<file path="src/rtl/serial_adder_ctrl.sv">
`default_nettype none
// ============================================================================
// Module      : serial_adder_ctrl (with helper full_adder)
// Description : Bit-serial WIDTH-bit adder. One full-adder cell is reused
//               across all bit positions, LSB first, with the carry held in
//               a register between cycles. Operands arrive over a valid/ready
//               handshake and the result leaves over another one.
// Revision    : 1.0 - initial release
// ============================================================================

// ----------------------------------------------------------------------------
// Single-bit full adder cell, shared by every bit position of the operands.
// ----------------------------------------------------------------------------
module full_adder (
    input  logic a,
    input  logic b,
    input  logic cin,
    output logic sum,
    output logic cout
);

    assign sum  = a ^ b ^ cin;
    assign cout = (a & b) | (cin & (a ^ b));

endmodule

// ----------------------------------------------------------------------------
// Controller: IDLE accepts an operand pair, RUN steps one bit per cycle for
// WIDTH cycles, DONE presents the result until the sink takes it.
// Legal WIDTH range is 1..32.
// ----------------------------------------------------------------------------
module serial_adder_ctrl #(
    parameter int WIDTH = 8
) (
    input  logic             clk,
    input  logic             rst,
    input  logic             in_valid,
    output logic             in_ready,
    input  logic [WIDTH-1:0] a,
    input  logic [WIDTH-1:0] b,
    input  logic             cin,
    output logic             out_valid,
    input  logic             out_ready,
    output logic [WIDTH-1:0] sum,
    output logic             cout
);

    // Counter is wide enough to hold WIDTH itself (it steps one past the
    // last bit index on the final RUN cycle).
    localparam int               c_CW   = $clog2(WIDTH) + 1;
    localparam logic [c_CW-1:0]  c_LAST = c_CW'(WIDTH - 1);
    localparam logic [c_CW-1:0]  c_ONE  = c_CW'(1);

    localparam logic [1:0] c_IDLE = 2'd0;
    localparam logic [1:0] c_RUN  = 2'd1;
    localparam logic [1:0] c_DONE = 2'd2;

    logic [1:0]       r_state;
    logic [WIDTH-1:0] r_sa;
    logic [WIDTH-1:0] r_sb;
    logic             r_carry;
    logic [WIDTH-1:0] r_sum;
    logic             r_cout;
    logic [c_CW-1:0]  r_cnt;

    logic             w_accept;
    logic             w_release;
    logic             w_run;
    logic             w_last;
    logic             w_fa_sum;
    logic             w_fa_cout;
    logic [WIDTH-1:0] w_sum_next;

    // Handshake strobes and run-phase decode, all derived from the state
    // register so that ready/valid never combinationally depend on inputs
    // other than the matching valid/ready.
    assign w_accept  = in_valid  & (r_state == c_IDLE);
    assign w_release = out_ready & (r_state == c_DONE);
    assign w_run     = (r_state == c_RUN);
    assign w_last    = (r_cnt == c_LAST);

    // Ready/valid come straight from the state, so an asynchronous reset
    // drops out_valid immediately and no partial result is ever shown.
    assign in_ready  = (r_state == c_IDLE);
    assign out_valid = (r_state == c_DONE);
    assign sum       = r_sum;
    assign cout      = r_cout;

    full_adder u_fa (
        .a    (r_sa[0]),
        .b    (r_sb[0]),
        .cin  (r_carry),
        .sum  (w_fa_sum),
        .cout (w_fa_cout)
    );

    // New sum bit enters at the MSB while the accumulated bits move toward
    // the LSB; written this way it also holds for WIDTH == 1.
    always_comb begin
        w_sum_next            = r_sum >> 1;
        w_sum_next[WIDTH-1]   = w_fa_sum;
    end

    // Control FSM: IDLE -> RUN on acceptance, RUN -> DONE after the final
    // bit, DONE -> IDLE once the sink accepts the result.
    always_ff @(posedge clk or posedge rst) begin
        if (rst) begin
            r_state <= c_IDLE;
        end else begin
            case (r_state)
                c_IDLE:  if (w_accept)  r_state <= c_RUN;
                c_RUN:   if (w_last)    r_state <= c_DONE;
                c_DONE:  if (w_release) r_state <= c_IDLE;
                default:                r_state <= c_IDLE;
            endcase
        end
    end

    // Bit counter: cleared at acceptance, advanced every RUN cycle.
    always_ff @(posedge clk or posedge rst) begin
        if (rst) begin
            r_cnt <= '0;
        end else if (w_accept) begin
            r_cnt <= '0;
        end else if (w_run) begin
            r_cnt <= r_cnt + c_ONE;
        end
    end

    // Operand shift registers and running carry: loaded at acceptance,
    // consumed one bit per RUN cycle.
    always_ff @(posedge clk or posedge rst) begin
        if (rst) begin
            r_sa    <= '0;
            r_sb    <= '0;
            r_carry <= 1'b0;
        end else if (w_accept) begin
            r_sa    <= a;
            r_sb    <= b;
            r_carry <= cin;
        end else if (w_run) begin
            r_sa    <= r_sa >> 1;
            r_sb    <= r_sb >> 1;
            r_carry <= w_fa_cout;
        end
    end

    // Result sum register: cleared at acceptance, built up during RUN, and
    // otherwise held (stable through DONE and IDLE).
    always_ff @(posedge clk or posedge rst) begin
        if (rst) begin
            r_sum <= '0;
        end else if (w_accept) begin
            r_sum <= '0;
        end else if (w_run) begin
            r_sum <= w_sum_next;
        end
    end

    // Carry-out register: takes the carry of the MSB on the final bit step
    // and holds it until the next operation completes.
    always_ff @(posedge clk or posedge rst) begin
        if (rst) begin
            r_cout <= 1'b0;
        end else if (w_run && w_last) begin
            r_cout <= w_fa_cout;
        end
    end

endmodule

`default_nettype wire

</file>
<file path="config.mk">
export PLATFORM = asap7
export DESIGN_NAME = serial_adder_ctrl
export DESIGN_NICKNAME = d
export VERILOG_FILES = /design/src/rtl/serial_adder_ctrl.sv
export SDC_FILE = /design/constraint.sdc
export NUM_CORES = 1
export LEC_CHECK = 0
export CORE_UTILIZATION = 61
export CORNER = BC
export DETAILED_ROUTE_END_ITERATION = 7
export DONT_BUFFER_PORTS = 1
export GPL_TIMING_DRIVEN = 0
export PLACE_DENSITY = 0.85
export SLEW_MARGIN = 40
export SYNTH_ARGS = -nofsm -noshare
export SYNTH_HDL_FRONTEND = slang
export SYNTH_SLANG_ARGS = --single-unit
</file>
<file path="constraint.sdc">
# times in ps, capacitances in fF
create_clock -name clk -period 190 [get_ports clk]
set_clock_uncertainty 5 [all_clocks]
set_input_delay 19 -clock clk [delete_from_list [all_inputs] [get_ports clk]]
set_output_delay 19 -clock clk [all_outputs]
set_load 1 [all_outputs]
</file>
* Word-level counts from Yosys, hierarchy flattened
Index checks and enable logic that the tools add are counted.
Storage, ports and cells: register bits 32, input port bits 21, logic and storage cells 39
Operators by class: $add $sub $neg 1, eq/ne operators 6, muxes and demuxes 14, bitwise gates (word level) 7, reductions and logical operators 4
Operators with widths (count):
- $mux W8 | 6
- $mux W4 | 2
- $mux W2 | 3
- $ne A2 B1 Y1 const B | 3
- $pmux W2 S3 | 1
- $add A4 B1 Y4 const B | 1
- $and A1 B1 Y1 | 4
- $eq A4 B3 Y1 const B | 1
- $reduce_and A3 Y1 | 1
- $eq A2 B1 Y1 const B | 1
- $eq A2 B2 Y1 const B | 1
- $logic_not A2 Y1 | 1
- $mux W1 | 2
- $reduce_bool A2 Y1 | 1
- $xor A1 B1 Y1 | 2
- $logic_and A1 B1 Y1 | 1
- $or A1 B1 Y1 | 1

* Depth between registers and ports, before layout
Gate-level depths: netlist of the first run.
depth in word-level cells 5, mapped depth 5, mapped depth without buffers 4

* Hierarchy
Synthesis of the first run repeated with hierarchy kept, for this count alone.
Unflattened totals: cells, all modules 127, area total of the unflattened synthesis 21.010 um2
Modules (own cells, without submodules):
- serial_adder_ctrl | instances 1, cells an instance 124, area each 20.660 um2, sequential area each 12.131 um2
- full_adder | instances 1, cells an instance 3, area each 0.350 um2, sequential area each 0.000 um2

* Worst setup path before layout of the first run
No wires, ideal clock.
path kind flip-flop to flip-flop, start point register r_state[0], end point register r_sb[0], library setup time 14.8 ps, data arrival time 137.2 ps, setup slack 33.0 ps, stages on the path, launching flop included 5, clock period less this slack 157.0 ps, path through DFFASRHQNx1 -> AND3x1 -> BUFx4f -> BUFx4f -> AO222x2
Between the ends: longest elaborated chain between the ends 3, elaborated cells on any way between the ends 5
RTL lines:
- from (decl) | RTL line 58 | logic [1:0] r_state;
- from (signal assigned) | RTL line 108 | r_state <= c_IDLE;
- from (signal assigned) | RTL line 111 | c_IDLE: if (w_accept) r_state <= c_RUN;
- from (signal assigned) | RTL line 112 | c_RUN: if (w_last) r_state <= c_DONE;
- $logic_not A2 Y1 | RTL line 77 | assign w_accept = in_valid & (r_state == c_IDLE);
- $and A1 B1 Y1 | RTL line 77
- $mux W8 or $reduce_bool A2 Y1 (tied branches)
- to (signal assigned) | RTL line 143 | r_sb <= r_sb >> 1;
- to (decl) | RTL line 60 | logic [WIDTH-1:0] r_sb;
Several ways; a longest one is shown, not always the timed one. A chain may end at the register's enable or synchronous reset.

* Worst setup path in the final report of the first run
start point register r_state[0], end point register r_sb[5]
The elaborated chain is that of the path after synthesis.

==> results of run 1 <==
critical path: cells and delay by family, from the launching register on:
kind	cells	cell delay [ps]
DFF	1	60
buffers and inverters	3	52
AOI/OAI and AO/OA	2	48
how the worst max path moves through the flow:
| stage | start | end | depth (start not counted) |
|---|---|---|---|
| 2_1_floorplan | r_state[0] | r_sb[0] | 4 |
| 3_3_place_gp | r_state[0] | r_sb[3] | 4 |
| 3_5_place_dp | r_state[0] | r_sb[3] | 4 |
| 4_1_cts | r_state[0] | r_sb[3] | 5 |
| 5_1_grt | r_state[0] | r_sb[2] | 5 |
| 6_report | r_state[0] | r_sb[5] | 5 |
state kept, by name, summed over array words and instances, names as in the netlist:
name and count:
r_sa 8, r_sb 8, sum 8, r_cnt 4, r_state 2, cout 1, r_carry 1
cells in the mapped netlist (2+ instances only):
library cell	instances
AND2x2	3
AND3x1	3
AO21x1	6
AO222x2	15
AO32x1	9
BUFx3	4
BUFx4f	2
DFFASRHQNx1	32
INVx1	34
NAND2x1	2
NOR3x1	2
OA21x2	2
OAI21x1	2
OR3x1	2
OR4x1	2
repair_timing:
item,in CTS,in global routing
hold endpoints to repair,22,8
setup buffers,0,1
endpoints found under the setup margin,0,5
hold buffers,40,3
per-layer routing:
metal | routed length (microns) | GRT usage (%) | part of all wire, % | up-vias
M6 | 0 | 0 | 0 | 0
M7 | 0 | 0 | 0 | -
M4 | 63 | 3.13 | 13 | 33
M2 | 131 | 20.1 | 28 | 856
M5 | 21 | 2.31 | 4.4 | 0
M1 | - | - | - | 584
M3 | 255 | 21.3 | 54 | 188
power breakdown:
part / total, mW / switching, mW / internal (mW)
clock network: 0.156 / 0.0839 / 0.0723
logic: 0.583 / 0.278 / 0.305
registers: 0.444 / 0.0674 / 0.377
total: 1.18 / 0.429 / 0.754
cell type report:
type	count	share of cell area [%]
plain buffers	7	2.35
clock buffers	8	2.45
inverters	35	5.58
multi-input cells	53	24.2
flip-flops and latches	32	43.4
well taps	42	4.38
tie cells	32	5.01
repair buffers	46	12.6
layout by cell type (no fill, tap or decap), drive strengths merged, types with 3 or more instances in the layout:
| master | count |
|---|---|
| AND2 | 4 |
| AND3 | 3 |
| AO21 | 6 |
| AO222 | 15 |
| AO32 | 9 |
| BUF | 61 |
| DFFASRHQN | 32 |
| INV | 35 |
| OR3 | 3 |
| TIEHI | 32 |
logic make-up after synthesis:
group | Yosys count | synth area share (%)
adder cells (fa/ha/maj) | 1 | 0.965
other | 1 | 0.207
AO/OA/AOI/OAI | 34 | 21.9
buffers and inverters | 42 | 10.5
AND/OR/NAND/NOR | 18 | 9.10
flip-flops | 32 | 57.3
==> summary.md, run 1 <==
| Metric | Value |
|---|---|
| CTS Buf Count | `5` |
| Ports | `32` |
| Synthesized instance count | `128` |
| Sequential area share after synthesis | `57.3%` |
| Count of final max-slew check failures | `0` |
| Non-filler instance count after layout | `255` |
| R2R Setup Slk | `9 ps` |
| Detailed Place HPWL | `288 microns` |
| Drt first pass iters | `4` |
| Buffers on Ports | `0` |
| Diodes inserted | `0` |
| Die width | `7.89 microns` |
| Layout cell share with drive strength beyond 1 | `39.9%` |
| Total power | `1.18 mW` |
| # DRC | `0` |
| Critical path class | `flop to flop` |
| Post-CTS sizing | `0` |
| Root buffer cell | `BUFx2` |
| Critical path cell sequence | `INVx3 -> OAI21x1 -> BUFx3 -> AO222x2 -> BUFx2` |
| LEAKAGE | `12.5 nW` |
| Unrepaired setup endpoints after global routing | `false` |
| Fmax achieved | `5520 MHz` |
| CTS clk-pin slew, worst paths | `21 ps` |
| Placer Congestion | `0.483` |
| Core area | `33.1 sq um` |
| DR vias | `1661` |
| Multi-input combinational cell area | `6.77 sq um` |
| Yosys top cell area share | `57.3%` |
| WHS Endpoint | `r_state[1]` |
| Max Cap Violations | `0` |
| Drt wl/cell | `1.85 microns` |
| Ys flop type | `DFFASRHQNx1` |
| Setup_tns | `0 ps` |
| Mean Syn Cell Area | `0.165 sq um` |
| Vias in the first global route | `1497` |
| CP Launch Type | `flop` |
| Max VDD drop | `25.4 mV` |
| Worst slew margin | `85.9%` |
| Hold path startpoint | `out_ready` |
| FP Rows | `21` |
| Final period utilization | `95.3%` |
| Run status | `completed` |
| Final Core Density | `84.5%` |
| Distinct cells, synth | `23` |
| Actual slew at the worst max-slew pin | `45.1 ps` |
| Area delta synth->final | `32.0%` |
| RR Startpoint | `r_state[0]` |
| Final Hold Viols | `0` |
| Antenna-violating nets left | `0` |
| Worst r2r path cells | `5` |
| Crit path DAT | `200 ps` |
| Reg2Reg Capture Point | `r_sb[5]` |
| Total GRT Usage | `9.61%` |
| GR Overflow Total | `0` |
| Net total in the final layout | `234` |
| Clock buffer depth | `2` |
| Die ar. | `62.2 sq um` |
| Mapped cell area | `21.2 sq um` |
| Critical Path Sink Type | `flop` |
| Final WL | `472 microns` |
| Power per cell area | `42400 mW/mm^2` |
| Setup WS post-layout | `8.85 ps` |
| CTS Sinks | `32` |
| CP max-delay cell | `DFFASRHQNx1` |
| Average vias per placed instance | `6.51` |
| Die height | `7.89 microns` |
| Hold depth | `4` |
| Clk Latency, worst-skew pair | `37 ps` |
| Synth top area cells | `DFFASRHQNx1 57%, AO222x2 12%, INVx1 7.0%` |
| FF/Latch Area | `12.1 sq um` |
| 1st-iter DRT viols | `58` |
| CP max stage delay | `60 ps` |
| Tmin final | `181 ps` |
| Setup Slack @ Placement | `23.1 ps` |
| Initial Util | `64.0%` |
| Final setup violating endpoints | `0` |
| Max Fanout on Critical Path | `10` |
| CTS tree | `built` |
| Finished Cell Area | `27.9 sq um` |
| Global-route wire length before repair | `721 microns` |
| WP data required | `209 ps` |
| Placed Area | `23.7 sq um` |
| H-tree depth | `2` |
| Placed Cells | `201` |
| Hold WS | `2.52 ps` |
| HP Class | `input pin to flop` |
| Synth warn | `1` |
| Leading area contributor after synthesis | `DFFASRHQNx1` |
| Synthesized flop and latch total | `32` |
| Pin count of the biggest net entering global routing | `33` |
| Ys async rst share | `100%` |
| Filler instances | `139` |
Power figures use the tool's default switching activity.
==> run 2, diff against run 1 <==
--- a/config.mk
+++ b/config.mk
@@ -5,12 +5,13 @@
 export SDC_FILE = /design/constraint.sdc
 export NUM_CORES = 1
 export LEC_CHECK = 0
-export CORE_UTILIZATION = 61
+export ABC_AREA = 1
+export CORE_UTILIZATION = 62
 export CORNER = BC
 export DETAILED_ROUTE_END_ITERATION = 7
 export DONT_BUFFER_PORTS = 1
 export GPL_TIMING_DRIVEN = 0
-export PLACE_DENSITY = 0.85
+export PLACE_DENSITY = 0.86
 export SLEW_MARGIN = 40
 export SYNTH_ARGS = -nofsm -noshare
 export SYNTH_HDL_FRONTEND = slang
==> summary.md, run 2 <==
| Metric | Value |
|---|---|
| Global-route wire length before repair | `751 microns` |
| Setup_tns | `0 ps` |
| Unrepaired setup endpoints after global routing | `false` |
| Synth top area cells | `DFFASRHQNx1 49%, NAND2x1 14%, NOR2x1 7.1%` |
| Synthesized instance count | `172` |
| Leading area contributor after synthesis | `DFFASRHQNx1` |
| CTS clk-pin slew, worst paths | `21 ps` |
| Ys async rst share | `100%` |
| CTS tree | `built` |
| Reg2Reg Capture Point | `r_sb[3]` |
| 1st-iter DRT viols | `33` |
| Total GRT Usage | `8.89%` |
| H-tree depth | `2` |
| Diodes inserted | `0` |
| Max Fanout on Critical Path | `10` |
| Average vias per placed instance | `5.55` |
| GR Overflow Total | `0` |
| Finished Cell Area | `32.7 sq um` |
| Vias in the first global route | `1685` |
| Actual slew at the worst max-slew pin | `59.0 ps` |
| Clock buffer depth | `2` |
| Most numerous cell in the Yosys netlist | `NAND2x1` |
| Critical path class | `flop to flop` |
| Initial Util | `63.7%` |
| Antenna-violating nets left | `0` |
| Synthesized flop and latch total | `32` |
| Die width | `8.32 microns` |
| Synth warn | `1` |
| Placed Area | `27.5 sq um` |
| Area delta synth->final | `31.9%` |
| Filler instances | `144` |
| Clk Latency, worst-skew pair | `37 ps` |
| LEAKAGE | `15.6 nW` |
| Buffers on Ports | `0` |
| Die ar. | `69.3 sq um` |
| CP Launch Type | `flop` |
| FP Rows | `23` |
| R2R Setup Slk | `5 ps` |
| Count of final max-slew check failures | `0` |
| Tmin final | `185 ps` |
| Synth cell count leaders | `39 x NAND2x1, 32 x DFFASRHQNx1, 32 x INVx1` |
| WP data required | `209 ps` |
| Max VDD drop | `12.9 mV` |
| WHS Endpoint | `r_carry` |
| Drt wl/cell | `1.51 microns` |
| Fmax achieved | `5410 MHz` |
| Die height | `8.32 microns` |
| Crit path from | `r_state[1]` |
| Hold path startpoint | `cin` |
| Net total in the final layout | `292` |
| Worst r2r path cells | `8` |
| Run status | `completed` |
| Distinct cells, synth | `22` |
| CTS Buf Count | `5` |
| Root buffer cell | `BUFx2` |
| Yosys top cell area share | `48.9%` |
| Hold depth | `4` |
| RR Startpoint | `r_state[1]` |
| Power per cell area | `40300 mW/mm^2` |
| Final setup violating endpoints | `0` |
| Mean Syn Cell Area | `0.144 sq um` |
| Worst slew margin | `81.6%` |
| Ys flop type | `DFFASRHQNx1` |
| Ports | `32` |
| Layout cell share with drive strength beyond 1 | `30.7%` |
| Drt first pass iters | `4` |
| HP Class | `input pin to flop` |
| Final Hold Viols | `0` |
| Core area | `38.9 sq um` |
| Final WL | `476 microns` |
| Commonest non-fill, non-tap cell in the layout | `BUFx2` |
| Mapped cell area | `24.8 sq um` |
| Crit path DAT | `204 ps` |
| Final period utilization | `97.3%` |
| # DRC | `0` |
| Critical Path Sink Type | `flop` |
| Detailed Place HPWL | `307 microns` |
| Max Cap Violations | `0` |
| Pin count of the biggest net entering global routing | `33` |
| Sequential area share after synthesis | `48.9%` |
| DR vias | `1753` |
| Most frequent cells in the layout | `62 x BUFx2, 39 x NAND2x1, 32 x DFFASRHQNx1, 32 x TIEHIx1, 31 x INVx1` |
| Placer Congestion | `0.490` |
| CTS Sinks | `32` |
## run 2: final cells by class
| class | count | area [sq um] | area share [%] |
|---|---|---|---|
| multi-input cells | 98 | 10.0 | 30.6 |
| plain buffers | 7 | 1.02 | 3.12 |
| flip-flops and latches | 32 | 12.1 | 37.1 |
| repair buffers | 60 | 4.48 | 13.7 |
| inverters | 34 | 1.59 | 4.86 |
| well taps | 46 | 1.34 | 4.10 |
| clock buffers | 7 | 0.714 | 2.19 |
| tie cells | 32 | 1.40 | 4.28 |
## run 2: worst max-delay path by stage
stage / endpoint / slack (ps) / depth (start not counted)
CTS: r_sb[4] / 6 / 8
detailed placement: r_sb[6] / 28 / 5
floorplan: r_sa[0] / 41 / 5
finish: r_sb[3] / 5 / 8
global route: r_sb[3] / 2 / 8
global placement: r_sb[4] / 30 / 5
## run 2: per-stage QoR
step | hold slack [ps] | util, % | cells | power (mW) | setup WS (ps)
global placement | 15.6 | 70.7 | 249 | 0.968 | 29.9
CTS | 0.697 | 82.2 | 308 | 1.28 | 6.01
finish | 2.12 | 84.0 | 316 | 1.32 | 5.08
detailed placement | 15.8 | 70.7 | 249 | 0.985 | 28.0
global route | 1.19 | 84.0 | 316 | 1.36 | 2.33
floorplan | 15.3 | - | 203 | 0.931 | 41.1
## run 2: worst max-delay path: stages (launching register included)
cell and delay [ps]:
DFFASRHQNx1 45, BUFx6f 17, AND3x1 21, BUFx6f 17, BUFx6f 19, AOI21x1 8, BUFx2 15, NAND2x1 8
BUFx2 14
## run 2: cell families (layout without fill, tap and decap cells)
kind of cell,count (synthesis),in the layout,synth area share [%]
adders and majority gates,1,1,0.824
DFF,32,32,48.9
buffers and inverters,41,108,10.5
xor gates and xnor gates,1,1,0.647
and+or+nand+nor,64,64,23.4
other,1,32,0.176
AOI/OAI and AO/OA,32,32,15.5
## run 2: what timing repair did
action                                 in CTS  in global routing
hold buffers                               52                  5
setup buffers                               0                  3
endpoints found under the hold margin      18                 34
resized for setup                           0                  0
setup endpoints to repair                   0                  5
## run 2: report_power, final
| group | internal (mW) | leakage, nW | total (mW) | switching (mW) |
|---|---|---|---|---|
| Sequential | 0.369 | 3.48 | 0.442 | 0.0733 |
| Clock | 0.0825 | 0.522 | 0.164 | 0.0816 |
| Combinational | 0.340 | 11.6 | 0.710 | 0.371 |
| Total | 0.792 | 15.6 | 1.32 | 0.525 |
## run 2: metal layers
metal / part of all wire [%] / up-vias / global-route usage (%) / wire length (microns)
M1: - / 680 / - / -
M2: 33 / 927 / 17.7 / 156
M3: 52 / 112 / 19.0 / 248
M4: 9.7 / 34 / 3.35 / 46
M5: 5.3 / 0 / 3.52 / 25
M6: 0 / 0 / 0 / 0
M7: 0 / - / 0 / 0
==> run 3, diff against run 2 <==
--- a/config.mk
+++ b/config.mk
@@ -6,12 +6,12 @@
 export NUM_CORES = 1
 export LEC_CHECK = 0
 export ABC_AREA = 1
-export CORE_UTILIZATION = 62
+export CORE_UTILIZATION = 56
 export CORNER = BC
 export DETAILED_ROUTE_END_ITERATION = 7
 export DONT_BUFFER_PORTS = 1
 export GPL_TIMING_DRIVEN = 0
-export PLACE_DENSITY = 0.86
+export PLACE_DENSITY = 0.83
 export SLEW_MARGIN = 40
 export SYNTH_ARGS = -nofsm -noshare
 export SYNTH_HDL_FRONTEND = slang
==> constraint.sdc (replaced) <==
# times in ps, capacitances in fF
create_clock -name clk -period 155 [get_ports clk]
set_clock_uncertainty 5 [all_clocks]
set_input_delay 15.5 -clock clk [delete_from_list [all_inputs] [get_ports clk]]
set_output_delay 15.5 -clock clk [all_outputs]
set_load 1 [all_outputs]
==> summary.md, run 3 (same netlist as run 2, synthesis figures left out) <==
| Metric | Value |
|---|---|
| Final period utilization | `96.9%` |
| Drt wl/cell | `1.53 microns` |
| Die height | `8.65 microns` |
| Pin count of the biggest net entering global routing | `33` |
| Total power | `1.49 mW` |
| # DRC | `0` |
| Filler instances | `182` |
| Total GRT Usage | `8.61%` |
| Max VDD drop | `10.3 mV` |
| Run status | `completed` |
| Detailed Place HPWL | `296 microns` |
| Layout cell share with drive strength beyond 1 | `31.9%` |
| Ports | `32` |
| Clock buffer depth | `2` |
| LEAKAGE | `15.7 nW` |
| Diodes inserted | `0` |
| Final Core Density | `77.8%` |
| Initial Util | `58.1%` |
| Power per cell area | `45000 mW/mm^2` |
| Average vias per placed instance | `5.60` |
| Commonest non-fill, non-tap cell in the layout | `BUFx2` |
| Antenna-violating nets left | `0` |
| CTS Sinks | `32` |
| DR vias | `1799` |
| Crit path DAT | `170 ps` |
| CP Launch Type | `flop` |
| H-tree depth | `2` |
| Max Fanout on Critical Path | `10` |
| Clk Latency, worst-skew pair | `39 ps` |
| Net total in the final layout | `294` |
| Tmin final | `150 ps` |
| Final WL | `492 microns` |
| Count of final max-slew check failures | `0` |
| Global-route wire length before repair | `817 microns` |
| CTS clk-pin slew, worst paths | `26 ps` |
| Die width | `8.65 microns` |
| Drt first pass iters | `4` |
| Critical path class | `flop to flop` |
| Critical Path Sink Type | `flop` |
| GR Overflow Total | `0` |
| CTS Buf Count | `5` |
| Vias in the first global route | `1795` |
| Max Cap Violations | `0` |
| FP Rows | `24` |
| Setup_tns | `0 ps` |
| Worst slew margin | `66.5%` |
| Final Hold Viols | `0` |
| Placer Congestion | `0.497` |
| Most frequent cells in the layout | `63 x BUFx2, 39 x NAND2x1, 32 x DFFASRHQNx1, 32 x TIEHIx1, 31 x INVx1` |
| Area delta synth->final | `34.0%` |
| Core area | `42.7 sq um` |
| Actual slew at the worst max-slew pin | `107 ps` |
| Placed Area | `27.5 sq um` |
| Fmax achieved | `6660 MHz` |
| Final setup violating endpoints | `0` |
| WP data required | `175 ps` |
| Root buffer cell | `BUFx2` |
| HP Class | `input pin to async pin` |
| CTS tree | `built` |
| 1st-iter DRT viols | `22` |
| Buffers on Ports | `0` |
| Die ar. | `74.9 sq um` |
| Finished Cell Area | `33.2 sq um` |
## run 3: changes by cell type in the layout (fill, tap and decap cells not counted)
cell	previous run	this run
BUFx12f	1	2
BUFx4f	0	1
BUFx6f	5	4
BUFx12	0	1
AND3x1	1	0
INVx4	0	1
BUFx2	62	63
AND3x4	0	1
INVx3	0	1
BUFx8	2	0
## run 3: metal layers
| metal | GRT usage, % | wire [microns] | part of all wire [%] | vias up |
|---|---|---|---|---|
| M2 | 17.4 | 165 | 34 | 980 |
| M4 | 3.27 | 42 | 8.5 | 27 |
| M6 | 0 | 0 | 0 | 0 |
| M3 | 18.1 | 259 | 53 | 107 |
| M7 | 0 | 0 | 0 | - |
| M5 | 3.19 | 25 | 5.1 | 0 |
| M1 | - | - | - | 685 |
## run 3: worst paths after layout
check                            from  cells after the start          to  slack, ps
hold reg to reg              r_cnt[3]                      1    r_cnt[3]         38
hold / removal                    rst                      3     r_sa[5]        0.8
max in group asynchronous         rst                      3     r_sb[3]        115
setup / recovery           r_state[0]                      6     r_sb[0]          5
min in group clk             in_valid                      3  r_state[0]          6
setup reg to reg           r_state[0]                      6     r_sb[0]          5
## run 3: cell type report
class,count,area [sq um],area share [%]
plain buffers,6,1.02,3.07
clock inverters,2,0.160,0.483
multi-input cells,98,10.1,30.5
repair buffers,63,4.78,14.4
clock buffers,6,0.598,1.80
well taps,48,1.40,4.21
flip-flops and latches,32,12.1,36.5
inverters,34,1.59,4.78
tie cells,32,1.40,4.21
## run 3: power by group
group | internal (mW) | switching (mW)
Sequential | 0.452 | 0.0865
Clock | 0.0946 | 0.117
Combinational | 0.322 | 0.423
Total | 0.868 | 0.627
## run 3: repair_timing
| action | CTS | global route |
|---|---|---|
| resized for setup | 1 | 2 |
| pin swaps | 2 | 2 |
| endpoints found under the setup margin | 26 | 7 |
| endpoints found under the hold margin | 18 | 32 |
| setup buffers | 4 | 1 |
| hold buffers | 56 | 2 |
## run 3: per-stage QoR
stage | setup slack [ps] | hold slack, ps | instances
finish | 4.85 | 0.811 | 321
global route | -0.101 | 2.40 | 321
CTS | 3.47 | 4.53 | 319
detailed placement | -8.14 | 12.4 | 251
global placement | -5.48 | 12.1 | 251
floorplan | 6.06 | 11.8 | 203
## run 3: critical path, cell delays in order, from the launching register on
cell         delay, ps
DFFASRHQNx1         49
INVx2               15
NAND2x2             15
BUFx12f             19
NOR2x1              10
AOI21x1              9
NAND2x1             11
